**config.mk**
```make
export PLATFORM = asap7
export DESIGN_NAME = req_arbiter8_flat
export DESIGN_NICKNAME = d
export VERILOG_FILES = /design/src/rtl/req_arbiter8_pkg.sv /design/src/rtl/req_arbiter8_if.sv /design/src/rtl/req_arbiter8_prio_pick.sv /design/src/rtl/req_arbiter8.sv /design/src/flat_wrapper.sv
export SDC_FILE = /design/constraint.sdc
export NUM_CORES = 1
export LEC_CHECK = 0
export BUFFER_PORTS_ARGS = -buffer_cell BUFx4_ASAP7_75t_R
export CORE_AREA = 1.2 1.2 9.4 7.2
export CORNER = WC
export CTS_CLUSTER_SIZE = 30
export DETAILED_ROUTE_END_ITERATION = 10
export DIE_AREA = 0 0 10.6 8.4
export PLACE_DENSITY = 0.79
export SLEW_MARGIN = 5
export SYNTH_ARGS = -nofsm -noshare
export SYNTH_HDL_FRONTEND = slang
export SYNTH_SLANG_ARGS = --single-unit
```
**constraint.sdc**
```tcl
# times in ps, capacitances in fF
create_clock -name clk -period 505 [get_ports clk]
set_clock_uncertainty 15 [all_clocks]
set_input_delay 25.25 -clock clk [delete_from_list [all_inputs] [get_ports clk]]
set_output_delay 25.25 -clock clk [all_outputs]
set_load 0.5 [all_outputs]
```
**src/rtl/req_arbiter8_pkg.sv**
```systemverilog
// Shared types and helpers for the 8-way request arbiter.
// Optional rotating priority is selected by REQ_ARBITER8_ROUND_ROBIN_EN.
package arb_pkg;

    localparam int unsigned N_REQ  = 8;
    localparam int unsigned CODE_W = 3;

    typedef logic [N_REQ-1:0]  req_t;
    typedef logic [CODE_W-1:0] code_t;

    typedef enum logic {IDLE, GRANT} arb_state_t;

    // Registered grant payload: one-hot vector plus its binary index
    typedef struct packed {
        req_t  gnt;
        code_t code;
    } grant_t;

    function automatic req_t onehot(code_t c);
        return req_t'(1) << c;
    endfunction

endpackage

```
**src/rtl/req_arbiter8_if.sv**
```systemverilog
// Request/grant bus between requesters (master) and the arbiter (slave).
interface req_arbiter8_if;
    import arb_pkg::*;

    logic  en;
    req_t  req;
    req_t  gnt;
    code_t gnt_code;
    logic  gnt_valid;
    logic  timeout;

    modport master (output en, req, input gnt, gnt_code, gnt_valid, timeout);
    modport slave  (input en, req, output gnt, gnt_code, gnt_valid, timeout);

endinterface

```
**src/rtl/req_arbiter8_prio_pick.sv**
```systemverilog
// Combinational descending search starting at 'start' and wrapping; start=7
// reproduces the fixed highest-index-wins priority.
module arb_prio_pick
    import arb_pkg::*;
(
    input  req_t  req,
    input  code_t start,
    output code_t winner,
    output logic  found
);

    code_t idx;

    always_comb begin
        winner = '0;
        found  = 1'b0;
        idx    = '0;
        for (int k = 0; k < int'(N_REQ); k++) begin
            idx = start - CODE_W'(k);
            if (!found && req[idx]) begin
                winner = idx;
                found  = 1'b1;
            end
        end
    end

endmodule

```
**src/rtl/req_arbiter8.sv**
```systemverilog
// 8-requester arbiter with registered one-hot grant, hold timeout and block mask.
// Define REQ_ARBITER8_ROUND_ROBIN_EN for rotating priority instead of fixed.
module req_arbiter8
    import arb_pkg::*;
#(
    parameter int unsigned MAX_HOLD = 16
) (
    input  logic           clk,
    input  logic           rst_n,
    req_arbiter8_if.slave  bus
);

    localparam int unsigned CNT_RAW = $clog2(MAX_HOLD + 1);
    localparam int unsigned CNT_W   = (CNT_RAW < 1) ? 1 : CNT_RAW;

    arb_state_t       state;
    grant_t           grant_q;
    logic [CNT_W-1:0] cnt;
    req_t             block;
    logic             timeout_q;

    req_t  masked;
    code_t start;
    code_t winner;
    logic  found;
    logic  owner_req;
    logic  hold_hit;
    logic  block_drop;

`ifdef REQ_ARBITER8_ROUND_ROBIN_EN
    code_t ptr;

    // Pointer remembers the last winner; search begins just below it
    always_ff @(posedge clk or negedge rst_n) begin
        if (!rst_n) begin
            ptr <= CODE_W'(N_REQ - 1);
        end else if (state == IDLE && bus.en && found) begin
            ptr <= winner;
        end
    end

    assign start = ptr - CODE_W'(1);
`else
    assign start = CODE_W'(N_REQ - 1);
`endif

    assign masked     = bus.req & ~block;
    assign owner_req  = bus.req[grant_q.code];
    assign hold_hit   = (MAX_HOLD != 0) && (cnt == CNT_W'(MAX_HOLD));
    assign block_drop = (block & ~bus.req) != '0;

    arb_prio_pick u_pick (
        .req    (masked),
        .start  (start),
        .winner (winner),
        .found  (found)
    );

    always_ff @(posedge clk or negedge rst_n) begin
        if (!rst_n) begin
            state     <= IDLE;
            grant_q   <= '0;
            cnt       <= '0;
            block     <= '0;
            timeout_q <= 1'b0;
        end else begin
            timeout_q <= 1'b0;
            case (state)
                IDLE: begin
                    if (bus.en && found) begin
                        state   <= GRANT;
                        grant_q <= '{gnt: onehot(winner), code: winner};
                        cnt     <= CNT_W'(1);
                        block   <= '0;
                    end else if (bus.en || block_drop) begin
                        // Block covers a single arbitration only
                        block <= '0;
                    end
                end
                GRANT: begin
                    if (block_drop) begin
                        block <= '0;
                    end
                    if (!owner_req) begin
                        state   <= IDLE;
                        grant_q <= '0;
                    end else if (hold_hit) begin
                        state     <= IDLE;
                        grant_q   <= '0;
                        block     <= onehot(grant_q.code);
                        timeout_q <= 1'b1;
                    end else if (cnt != '1) begin
                        cnt <= cnt + CNT_W'(1);
                    end
                end
                default: begin
                    state   <= IDLE;
                    grant_q <= '0;
                end
            endcase
        end
    end

    assign bus.gnt       = grant_q.gnt;
    assign bus.gnt_code  = grant_q.code;
    assign bus.gnt_valid = (state == GRANT);
    assign bus.timeout   = timeout_q;

endmodule

```
**src/flat_wrapper.sv**
```systemverilog
// flat-port wrapper written by rule: the top's interface ports become plain ports
module req_arbiter8_flat import arb_pkg::*;
#(
    parameter int unsigned MAX_HOLD = 16
)
  (clk, rst_n, bus_en, bus_req, bus_gnt, bus_gnt_code, bus_gnt_valid, bus_timeout);
  req_arbiter8_if bus_i ();
  input  logic clk;
  input  logic rst_n;
  input wire logic [$bits(bus_i.en)-1:0] bus_en;
  input wire logic [$bits(bus_i.req)-1:0] bus_req;
  output wire logic [$bits(bus_i.gnt)-1:0] bus_gnt;
  output wire logic [$bits(bus_i.gnt_code)-1:0] bus_gnt_code;
  output wire logic [$bits(bus_i.gnt_valid)-1:0] bus_gnt_valid;
  output wire logic [$bits(bus_i.timeout)-1:0] bus_timeout;
  assign bus_i.en = bus_en;
  assign bus_i.req = bus_req;
  assign bus_gnt = bus_i.gnt;
  assign bus_gnt_code = bus_i.gnt_code;
  assign bus_gnt_valid = bus_i.gnt_valid;
  assign bus_timeout = bus_i.timeout;
  req_arbiter8 #(.MAX_HOLD(MAX_HOLD)) u_core (.clk(clk), .rst_n(rst_n), .bus(bus_i));
endmodule
```
==> results of run 1 <==
routing by layer:
layer,vias to the layer above,GRT usage
M1,777,-
M2,1082,0.198
M3,171,0.147
M4,19,0.0268
M5,0,0.0171
M6,0,0
M7,-,0
report_power, final:
group | switching [W] | leakage [nW] | total, W | internal, W
logic | 0.0000615 | 278 | 0.000113 | 0.0000515
registers | 0.0000127 | 50.9 | 0.0000579 | 0.0000452
clock network | 0.0000152 | 3.89 | 0.0000208 | 0.00000557
worst reg2reg max path: stages (launching register included):
cell,delay (ps)
DFFASRHQNx1,156
BUFx2,61
AND4x1,27
OR4x1,106
OR4x1,77
OAI21x1,15
path summary, 6_finish.rpt:
check | slack, ps | cells after the start | from | end
worst max register to register | 26 | 5 | u_core.bus.gnt_code[2]$_DFFE_PN0P_ | u_core.block[2]$_DFFE_PN0P_
worst min register to register | 65 | 1 | u_core.bus.gnt[6]$_DFFE_PN0P_ | u_core.bus.gnt[6]$_DFFE_PN0P_
worst min-delay path | 4 | 3 | rst_n | u_core.cnt[1]$_DFFE_PN0P_
worst max-delay path | 26 | 5 | u_core.bus.gnt_code[2]$_DFFE_PN0P_ | u_core.block[2]$_DFFE_PN0P_
min in group clk | 5 | 5 | bus_en | u_core.bus.gnt[6]$_DFFE_PN0P_
max in group asynchronous | 424 | 3 | rst_n | u_core.block[5]$_DFFE_PN0P_
Yosys cell counts (all sizes together):
library cell,instances,area share
TIEHI,1,0.0017
OR2,3,0.013
OR3,6,0.020
OR4,12,0.047
AO221,1,0.0056
BUF,13,0.063
OA21,1,0.0039
DFFASRHQN,26,0.38
NOR2,4,0.013
OA211,7,0.031
AO33,1,0.0056
AND3,7,0.023
AO222,2,0.013
AO21,14,0.050
OR5,1,0.0045
INV,33,0.060
NAND2,7,0.026
AOI22,1,0.0056
AND5,2,0.016
OAI21,6,0.027
AOI221,1,0.0078
AO22,2,0.010
AOI21,6,0.027
AND4,10,0.041
AND2,8,0.029
OA22,3,0.017
AO211,2,0.018
AO32,7,0.031
AOI211,2,0.013
sequential cells by signal, summed over array words and instances, names as in the netlist:
signal                flops
u_core.block              8
u_core.bus.gnt            8
u_core.cnt                5
u_core.bus.gnt_code       3
u_core.bus.gnt_valid      1
u_core.bus.timeout        1
final cells by class:
cell class,instances,area (sq um),share of cell area
well taps,42,1.22,0.0396
multi-input cells,116,13.1,0.422
repair buffers,43,3.81,0.123
clock inverters,1,0.0729,0.00236
flip-flops and latches,26,9.86,0.318
tie cells,26,1.14,0.0367
clock buffers,3,0.219,0.00707
inverters,33,1.57,0.0509
logic make-up (layout without fill, tap and decap cells):
kind of cell           after synthesis  count (layout)  share of synthesized area
DFF                                 26              26                      0.376
AOI/OAI and AO/OA                   56              56                      0.265
and+or+nand+nor                     60              60                      0.233
other                                1              26                    0.00167
buffers and inverters               46              80                      0.124
metrics by stage:
step | setup slack (ps) | instance area [sq um] | hold WS, ps | power, W | utilization
detailed placement | 36.9 | 29.9 | 35.7 | 0.000170 | 0.646
global placement | 41.0 | 29.9 | 35.3 | 0.000170 | 0.646
finish | 25.8 | 31.0 | 3.70 | 0.000192 | 0.670
global route | 12.9 | 31.0 | 1.11 | 0.000201 | 0.670
floorplan | 64.7 | 27.3 | -18.0 | 0.000162 | -
CTS | 28.0 | 30.9 | 0.284 | 0.000192 | 0.668
what timing repair did:
action                                 in CTS  in global routing
hold buffers                               10                  1
setup endpoints to repair                   0                  0
endpoints found under the hold margin      35                  1
==> results.md, run 1 <==
* Slew Limit Fails at 0
* Starting density of the core at 0.567
* Core ar. at 46.2 sq um
* Worst Path Buf+Inv at 1
* Slew HR at 0.455
* Worst EP required at around 540 ps
* Crit-path max cell delay at 156 ps
* Worst hold path type: in2async
* I/O pins at 24
* Cell total after placement at 275
* Yosys warns at 1
* Pin count of the biggest net entering global routing at 27
* Post-route ant nets at 0
* Delay-heaviest family, CP: simple AND/OR/NAND/NOR gates
* Grt ovf at 0
* Die area at approximately 90 sq um
* CTS tree: done
* M3 Wirelength at 251 microns
* Fillers at about 250
* # Max-Cap Violations at 0
* Total track usage at 0.0793
* Arr. time, crit path at between 500 and 600 ps
* RSZ-0062 raised after global routing: no
* Cells after Synth at 189
* Synth Register Bits at 26
* Global-route wire length before repair at a little under 900 microns
* CP cell instances: BUFx2 -> AND4x1 -> OR4x1 -> OR4x1 -> OAI21x1
* Top layer in use: M5
* CTS buffer count at 3
* Htree depth at 1
* Vias at 2,049
* Worst VDD drop at between 2 and 3 mV
* Power density over the cells at 6200 nW/um^2
* First drt pass iteration count at 4
* CTS max path bufs at 2
* Syn Area/Cell at 0.139 sq um
* Tcrit/Tclk final at 0.949
* TritonCTS sink count at 26
* Residual DRC count at 0
* Rows at 21
* Setup violations, final at 0
* Yosys cell types at 41
* PortBufs at 23
* Status: completed
* Setup Fix Bufs, Post-CTS at 0
* Routed wl M4 at 83 microns
* Sequential fraction of the synthesis area at 0.376
* DIE WIDTH at between 10 and 15 microns
* Min Tclk post-route at approximately 480 ps
* Share of cells above drive strength 1 at 0.367
* Vias in the first global route at ~1,800
* Startpoint Class: flip-flop
* Most common cell after layout, fill and taps aside: INVx1
* Area growth syn-to-layout at 18.1%
* Critical path class: reg2reg
* Worst-margin pin slew at 174 ps
* Crit path capture type: flip-flop
* Via-to-Cell Ratio at 7.07
* Clock transition at path regs at between 70 and 80 ps
* Final number of hold-violating endpoints at 0
* WL M2 at 202 microns
* Ant diodes at 0
* Non-filler cells, final at 290
* Most frequent CP cell: OR4x1
* Final Wtd Congestion at 0.636
* Final nets at between 200 and 300
* HPWL after DPL at 416 microns
* DIE HEIGHT at approximately 8.4 microns
* Synthesized area at 26.2 sq um
* CTS resizes at 0
* CTS root buf: BUFx2
* Crit path max-delay cell type: DFFASRHQNx1
* Routed Wire Length at 553 microns
* Wire per inst at about 1.9 microns
* Highest fanout seen on the critical path at 12
* Initial DRC count at just under 90
* Achievable clock frequency at 2090 MHz
* Commonest non-fill, non-tap cells in the layout: 29 x INVx1, 26 x DFFASRHQNx1, 26 x TIEHIx1
* Clock latency on the worst-skew pair at between 70 and 80 ps
* Setup_tns at 0 ps
* P_leak at 332 nW
No activity file was read; power rests on OpenSTA's default activity.
==> run 2: changes to the inputs <==
Settings changed: ABC_AREA from default to 1, CORE_AREA 1.2 1.2 9.4 7.2 to 1.2 1.2 9.5 7.3, DIE_AREA 0 0 10.6 8.4 to 0 0 10.7 8.5, PLACE_DENSITY 0.79 to default, PLACE_DENSITY_LB_ADDON from default to 0.1.
==> results.md, run 2 <==
* Most frequent cell after synthesis: INVx1
* Startpoint Class: flip-flop
* Core ar. at 48.8 sq um (+5.5%)
* CTS max path bufs at 2 (unchanged)
* WL M2 at 216 microns (+6.9%)
* Status: completed
* Synth Register Bits at 26 (unchanged)
* Pin count of the biggest net entering global routing at 27 (unchanged)
* Fillers at 271 (+8.8%)
* Crit path capture type: flip-flop
* DIE WIDTH at 10.7 microns (+0.94%)
* DIE HEIGHT at 8.50 microns (+1.2%)
* Slew Limit Fails at 0 (unchanged)
* Synth cell count leaders: 32 x INVx1, 31 x NAND2x1, 26 x DFFASRHQNx1, 22 x OAI21x1, 14 x NOR2x1
* Worst VDD drop at 2.50 mV (-4.0%)
* Worst setup margin at 30.5 ps (+4.70 ps)
* Highest fanout seen on the critical path at 8 (-4)
* Non-filler cells, final at 308 (+6.2%)
* Initial DRC count at 24 (-72%)
* M3 Wirelength at 236 microns (-6.0%)
* Setup violations, final at 0 (unchanged)
* Total track usage at 0.0742 (-0.00513)
* Most common cell after layout, fill and taps aside: INVx1
* Syn Area/Cell at 0.132 sq um (-4.4%)
* Clock transition at path regs at 66 ps (-10 ps)
* Commonest non-fill, non-tap cells in the layout: 32 x INVx1, 31 x NAND2x1, 26 x DFFASRHQNx1, 26 x TIEHIx1, 23 x BUFx4
* Top cells by area, synth: DFFASRHQNx1 36%, NAND2x1 9.8%, OAI21x1 9.3%
* Routed Wire Length at 513 microns (-7.2%)
* Vias in the first global route at 1,747 (-5.5%)
* First drt pass iteration count at 4 (unchanged)
* Tcrit/Tclk final at 0.940 (-0.00931)
* Arr. time, crit path at 514 ps (-3 ps)
* Clock latency on the worst-skew pair at 75 ps (-4 ps)
* Routed wl M4 at 44 microns (-47%)
* Top FF cell, synth: DFFASRHQNx1
* Async SR Flop Fraction at 1.00 (unchanged)
* Worst hold path type: in2reg
* Final number of hold-violating endpoints at 0 (unchanged)
* Die area at 91.0 sq um (+2.1%)
* Cells after Synth at 208 (+10%)
* Rows at 22 (+4.8%)
* Slew HR at 0.445 (-0.0106)
* Worst-margin pin slew at 178 ps (+3.40 ps)
* TritonCTS sink count at 26 (unchanged)
* Grt ovf at 0 (unchanged)
* Dpl ws at 28.1 ps (-8.79 ps)
* PortBufs at 23 (unchanged)
* CTS buffer count at 3 (unchanged)
* Htree depth at 1 (unchanged)
* Area growth syn-to-layout at 18.3%
* Yosys warns at 1 (unchanged)
* CTS root buf: BUFx2
* Cell total after placement at 300 (+9.1%)
* # Max-Cap Violations at 0 (unchanged)
* Min Tclk post-route at 475 ps (-4.70 ps)
* Vias at 1,937 (-5.5%)
* P_leak at 328 nW (-1.2%)
* Via-to-Cell Ratio at 6.29 (-11%)
* Ant diodes at 0 (unchanged)
* Power Total at 0.000235 W (+22%)
* Post-route ant nets at 0 (unchanged)
* Hold Slack at 9.88 ps (+6.18 ps)
* Yosys cell types at 29 (-29%)
* Biggest area consumer among synthesized cells: DFFASRHQNx1
* Share of the synthesized area in the top cell type at 0.358 (-0.0185)
* I/O pins at 24 (unchanged)
* CTS tree: done
* Final Wtd Congestion at 0.559 (-12%)
* Sequential fraction of the synthesis area at 0.358 (-0.0185)
* Share of cells above drive strength 1 at 0.258 (-0.109)
* RSZ-0062 raised after global routing: no
* Wire per inst at 1.67 microns (-13%)
* Final nets at 277 (+6.5%)
* Setup_tns at 0 ps (unchanged)
* Synthesized area at 27.6 sq um (+5.2%)
* HPWL after DPL at 407 microns (-2.3%)
* Residual DRC count at 0 (unchanged)
* Global-route wire length before repair at 839 microns (-6.2%)
* Power density over the cells at 7200 nW/um^2 (+16%)
* Worst EP required at 544 ps (+2 ps)
* Starting density of the core at 0.565 (-0.00151)
* Achievable clock frequency at 2110 MHz (+0.99%)
* Critical path class: reg2reg
-- run 2: changes by cell type after synthesis, sizes merged, moves of 4 or more --
cell   delta
OA211     -7
AND4      -9
NAND2    +29
OAI22    +10
AOI21     +4
AO21     -11
OR4      -12
NOR2     +13
AO32      -7
OAI21    +16
BUF       -7
INV       +4
NAND3     +6
-- run 2: layout make-up --
class	instances	area, sq um	share of cell area
multi-input cells	138	15.2	0.467
flip-flops and latches	26	9.86	0.302
repair buffers	34	3.19	0.0979
inverters	37	1.69	0.0519
well taps	44	1.28	0.0394
tie cells	26	1.14	0.0349
clock buffers	3	0.219	0.00671
-- run 2: stage by stage --
step | util | area [sq um]
2_1_floorplan | - | 28.6
3_3_place_gp | 0.656 | 32.0
3_5_place_dp | 0.656 | 32.0
4_1_cts | 0.665 | 32.4
5_1_grt | 0.669 | 32.6
6_report | 0.669 | 32.6
-- run 2: path summary, 6_finish.rpt --
| path | startpoint | end | slack (ps) | cells after the start |
|---|---|---|---|---|
| min in group asynchronous | rst_n | u_core.block[1]$_DFFE_PN0P_ | 10 | 3 |
| min | bus_req[2] | u_core.bus.gnt[2]$_DFFE_PN0P_ | 10 | 4 |
| min reg2reg | u_core.bus.gnt[1]$_DFFE_PN0P_ | u_core.bus.gnt[1]$_DFFE_PN0P_ | 66 | 1 |
| max in group asynchronous | rst_n | u_core.block[5]$_DFFE_PN0P_ | 417 | 3 |
| max reg2reg | u_core.block[6]$_DFFE_PN0P_ | u_core.cnt[4]$_DFFE_PN0P_ | 30 | 8 |
| max | u_core.block[6]$_DFFE_PN0P_ | u_core.cnt[4]$_DFFE_PN0P_ | 30 | 8 |
-- run 2: cells by family after synthesis --
kind of cell / Yosys count / share of synthesized area
simple gates: 87 / 0.328
compound gates: 51 / 0.225
other cells: 1 / 0.00159
flops: 26 / 0.358
buf+inv: 43 / 0.0884
-- run 2: worst max-delay path, cell delays in order, from the launching register on --
cell and delay (ps):
DFFASRHQNx1 121, NAND2x1 58, NAND2x2 36, NOR3x2 34, NAND3x2 22, OAI21x1 44, BUFx2 69, AOI21x1 30
NOR2x1 22
-- run 2: layer usage --
metal	up-vias	part of all wire	GRT usage
M1	754	-	-
M2	1068	0.42	0.178
M3	96	0.46	0.140
M4	19	0.086	0.0243
M5	0	0.031	0.0185
M6	0	0	0
M7	-	0	0
-- run 2: timing repair --
action,4_1_cts,5_1_grt
hold buffers,3,0
endpoints found under the setup margin,0,2
resized for setup,0,1
setup buffers,0,2
hold endpoints to repair,27,0
-- run 2: where the power goes --
group	internal (W)	total [W]	switching [W]
clock	0.00000484	0.0000183	0.0000134
combinational	0.0000576	0.000152	0.0000945
sequential	0.0000531	0.0000640	0.0000108
==> run 3: changes to the inputs <==
Settings changed: GPL_TIMING_DRIVEN from default to 0.
==> results.md, run 3 (synthesized netlist as in run 2, its figures left out) <==
* Status: completed
* Post-route ant nets at 0 (unchanged)
* Crit path capture type: flip-flop
* CTS root buf: BUFx2
* DIE WIDTH at 10.7 microns (unchanged)
* Clock latency on the worst-skew pair at 79 ps (+4 ps)
* Slew Limit Fails at 0 (unchanged)
* # Max-Cap Violations at 0 (unchanged)
* Share of cells above drive strength 1 at 0.260 (+0.00280)
* Wire per inst at 1.63 microns (-1.9%)
* CTS max path bufs at 2 (unchanged)
* Grt ovf at 0 (unchanged)
* Worst-margin pin slew at 177 ps (-0.409 ps)
* Final number of hold-violating endpoints at 0 (unchanged)
* CTS resizes at 0 (unchanged)
* DIE HEIGHT at 8.50 microns (unchanged)
* Via-to-Cell Ratio at 6.17 (-1.9%)
* Worst EP required at 552 ps (+7 ps)
* Tcrit/Tclk final at 0.965 (+0.0249)
* Pin count of the biggest net entering global routing at 27 (unchanged)
* HPWL after DPL at 396 microns (-2.6%)
* CTS tree: done
* P_leak at 335 nW (+2.0%)
* Hold Slack at 3.23 ps (-6.65 ps)
* Power density over the cells at 7330 nW/um^2 (+1.9%)
* Rows at 22 (unchanged)
* TritonCTS sink count at 26 (unchanged)
* CTS buffer count at 3 (unchanged)
* Startpoint Class: flip-flop
* Most common cell after layout, fill and taps aside: INVx1
* Arr. time, crit path at 534 ps (+20 ps)
* Commonest non-fill, non-tap cells in the layout: 32 x INVx1, 31 x NAND2x1, 26 x DFFASRHQNx1, 26 x TIEHIx1, 23 x BUFx4
* Core ar. at 48.8 sq um (unchanged)
* Final Wtd Congestion at 0.539 (-3.5%)
* Vias at 1,907 (-1.5%)
* Critical path class: reg2reg
* Min Tclk post-route at 487 ps (+12.6 ps)
* Final nets at 277 (unchanged)
* Ant diodes at 0 (unchanged)
* Fillers at 269 (-0.74%)
* Setup violations, final at 0 (unchanged)
* Highest fanout seen on the critical path at 10 (+2)
* Vias in the first global route at 1,821 (+4.2%)
* Htree depth at 1 (unchanged)
* Slew HR at 0.446 (+0.00128)
* Achievable clock frequency at 2050 MHz (-2.6%)
* Total track usage at 0.0748 (+0.000577)
* Die area at 91.0 sq um (unchanged)
* Initial DRC count at 19 (-21%)
* Starting density of the core at 0.565 (unchanged)
* Routed Wire Length at 505 microns (-1.6%)
* Global-route wire length before repair at 857 microns (+2.1%)
* Residual DRC count at 0 (unchanged)
* Clock transition at path regs at 75 ps (+8 ps)
* I/O pins at 24 (unchanged)
* Setup_tns at 0 ps (unchanged)
* PortBufs at 23 (unchanged)
* RSZ-0062 raised after global routing: no
* Worst VDD drop at 2.68 mV (+7.0%)
* First drt pass iteration count at 3 (-1)
* Area growth syn-to-layout at 19.5%
* Worst hold path type: in2async
==> run 3: worst max-delay path, stage by stage, from the launching register on <==
cell and delay (ps):
DFFASRHQNx1 138, BUFx6f 54, AND2x4 34, OAI21x1 20, AOI21x1 23, OAI21x1 38, NAND2x2 33, NAND2x2 60
NOR2x2 33, NOR2x2 16
==> run 3: power breakdown <==
part,switching (W),internal (W)
Clock,0.0000144,0.00000555
Combinational,0.0000979,0.0000619
Sequential,0.00000832,0.0000531
==> run 3: final cells by class <==
class / count / area [sq um] / area share
clock inverters: 1 / 0.0729 / 0.00221
repair buffers: 28 / 2.71 / 0.0823
plain buffers: 6 / 0.744 / 0.0226
clock buffers: 3 / 0.219 / 0.00664
well taps: 44 / 1.28 / 0.0390
inverters: 37 / 1.69 / 0.0514
flip-flops and latches: 26 / 9.86 / 0.299
multi-input cells: 138 / 15.2 / 0.462
tie cells: 26 / 1.14 / 0.0345
==> run 3: through the flow <==
step | setup WS (ps) | area, sq um | power (W) | util | std cells
finish | 17.9 | 32.9 | 0.000242 | 0.676 | 309
global route | 2.52 | 32.9 | 0.000253 | 0.676 | 309
CTS | 12.1 | 32.8 | 0.000242 | 0.673 | 307
detailed placement | 16.7 | 32.3 | 0.000221 | 0.662 | 300
global placement | 17.6 | 32.3 | 0.000220 | 0.662 | 300
floorplan | 51.7 | 28.6 | 0.000190 | - | 233
==> run 3: repair_timing <==
item	4_1_cts	5_1_grt
hold endpoints to repair	27	0
hold buffers	3	0
setup endpoints to repair	0	2
setup buffers	0	2
==> run 3: path summary, 6_finish.rpt <==
check	from	endpoint	slack, ps	depth (start not counted)
worst max-delay path	u_core.bus.gnt_code[0]$_DFFE_PN0P_	u_core.bus.gnt[4]$_DFFE_PN0P_	18	9
worst min-delay path	rst_n	u_core.block[1]$_DFFE_PN0P_	3	3
worst max register to register	u_core.bus.gnt_code[0]$_DFFE_PN0P_	u_core.bus.gnt[4]$_DFFE_PN0P_	18	9
worst min register to register	u_core.bus.gnt[1]$_DFFE_PN0P_	u_core.bus.gnt[1]$_DFFE_PN0P_	64	1
max in group asynchronous	rst_n	u_core.cnt[0]$_DFFE_PN0P_	419	3
min in group clk	bus_req[2]	u_core.bus.gnt[2]$_DFFE_PN0P_	4	4
==> run 3: metal layers <==
| layer | share of wire | routed length, microns | up-vias | track usage |
|---|---|---|---|---|
| M6 | 0 | 0 | 0 | 0 |
| M5 | 0.030 | 15 | 0 | 0.0160 |
| M4 | 0.085 | 43 | 19 | 0.0225 |
| M1 | - | - | 755 | - |
| M2 | 0.43 | 215 | 1038 | 0.186 |
| M7 | 0 | 0 | - | 0 |
| M3 | 0.46 | 230 | 95 | 0.139 |
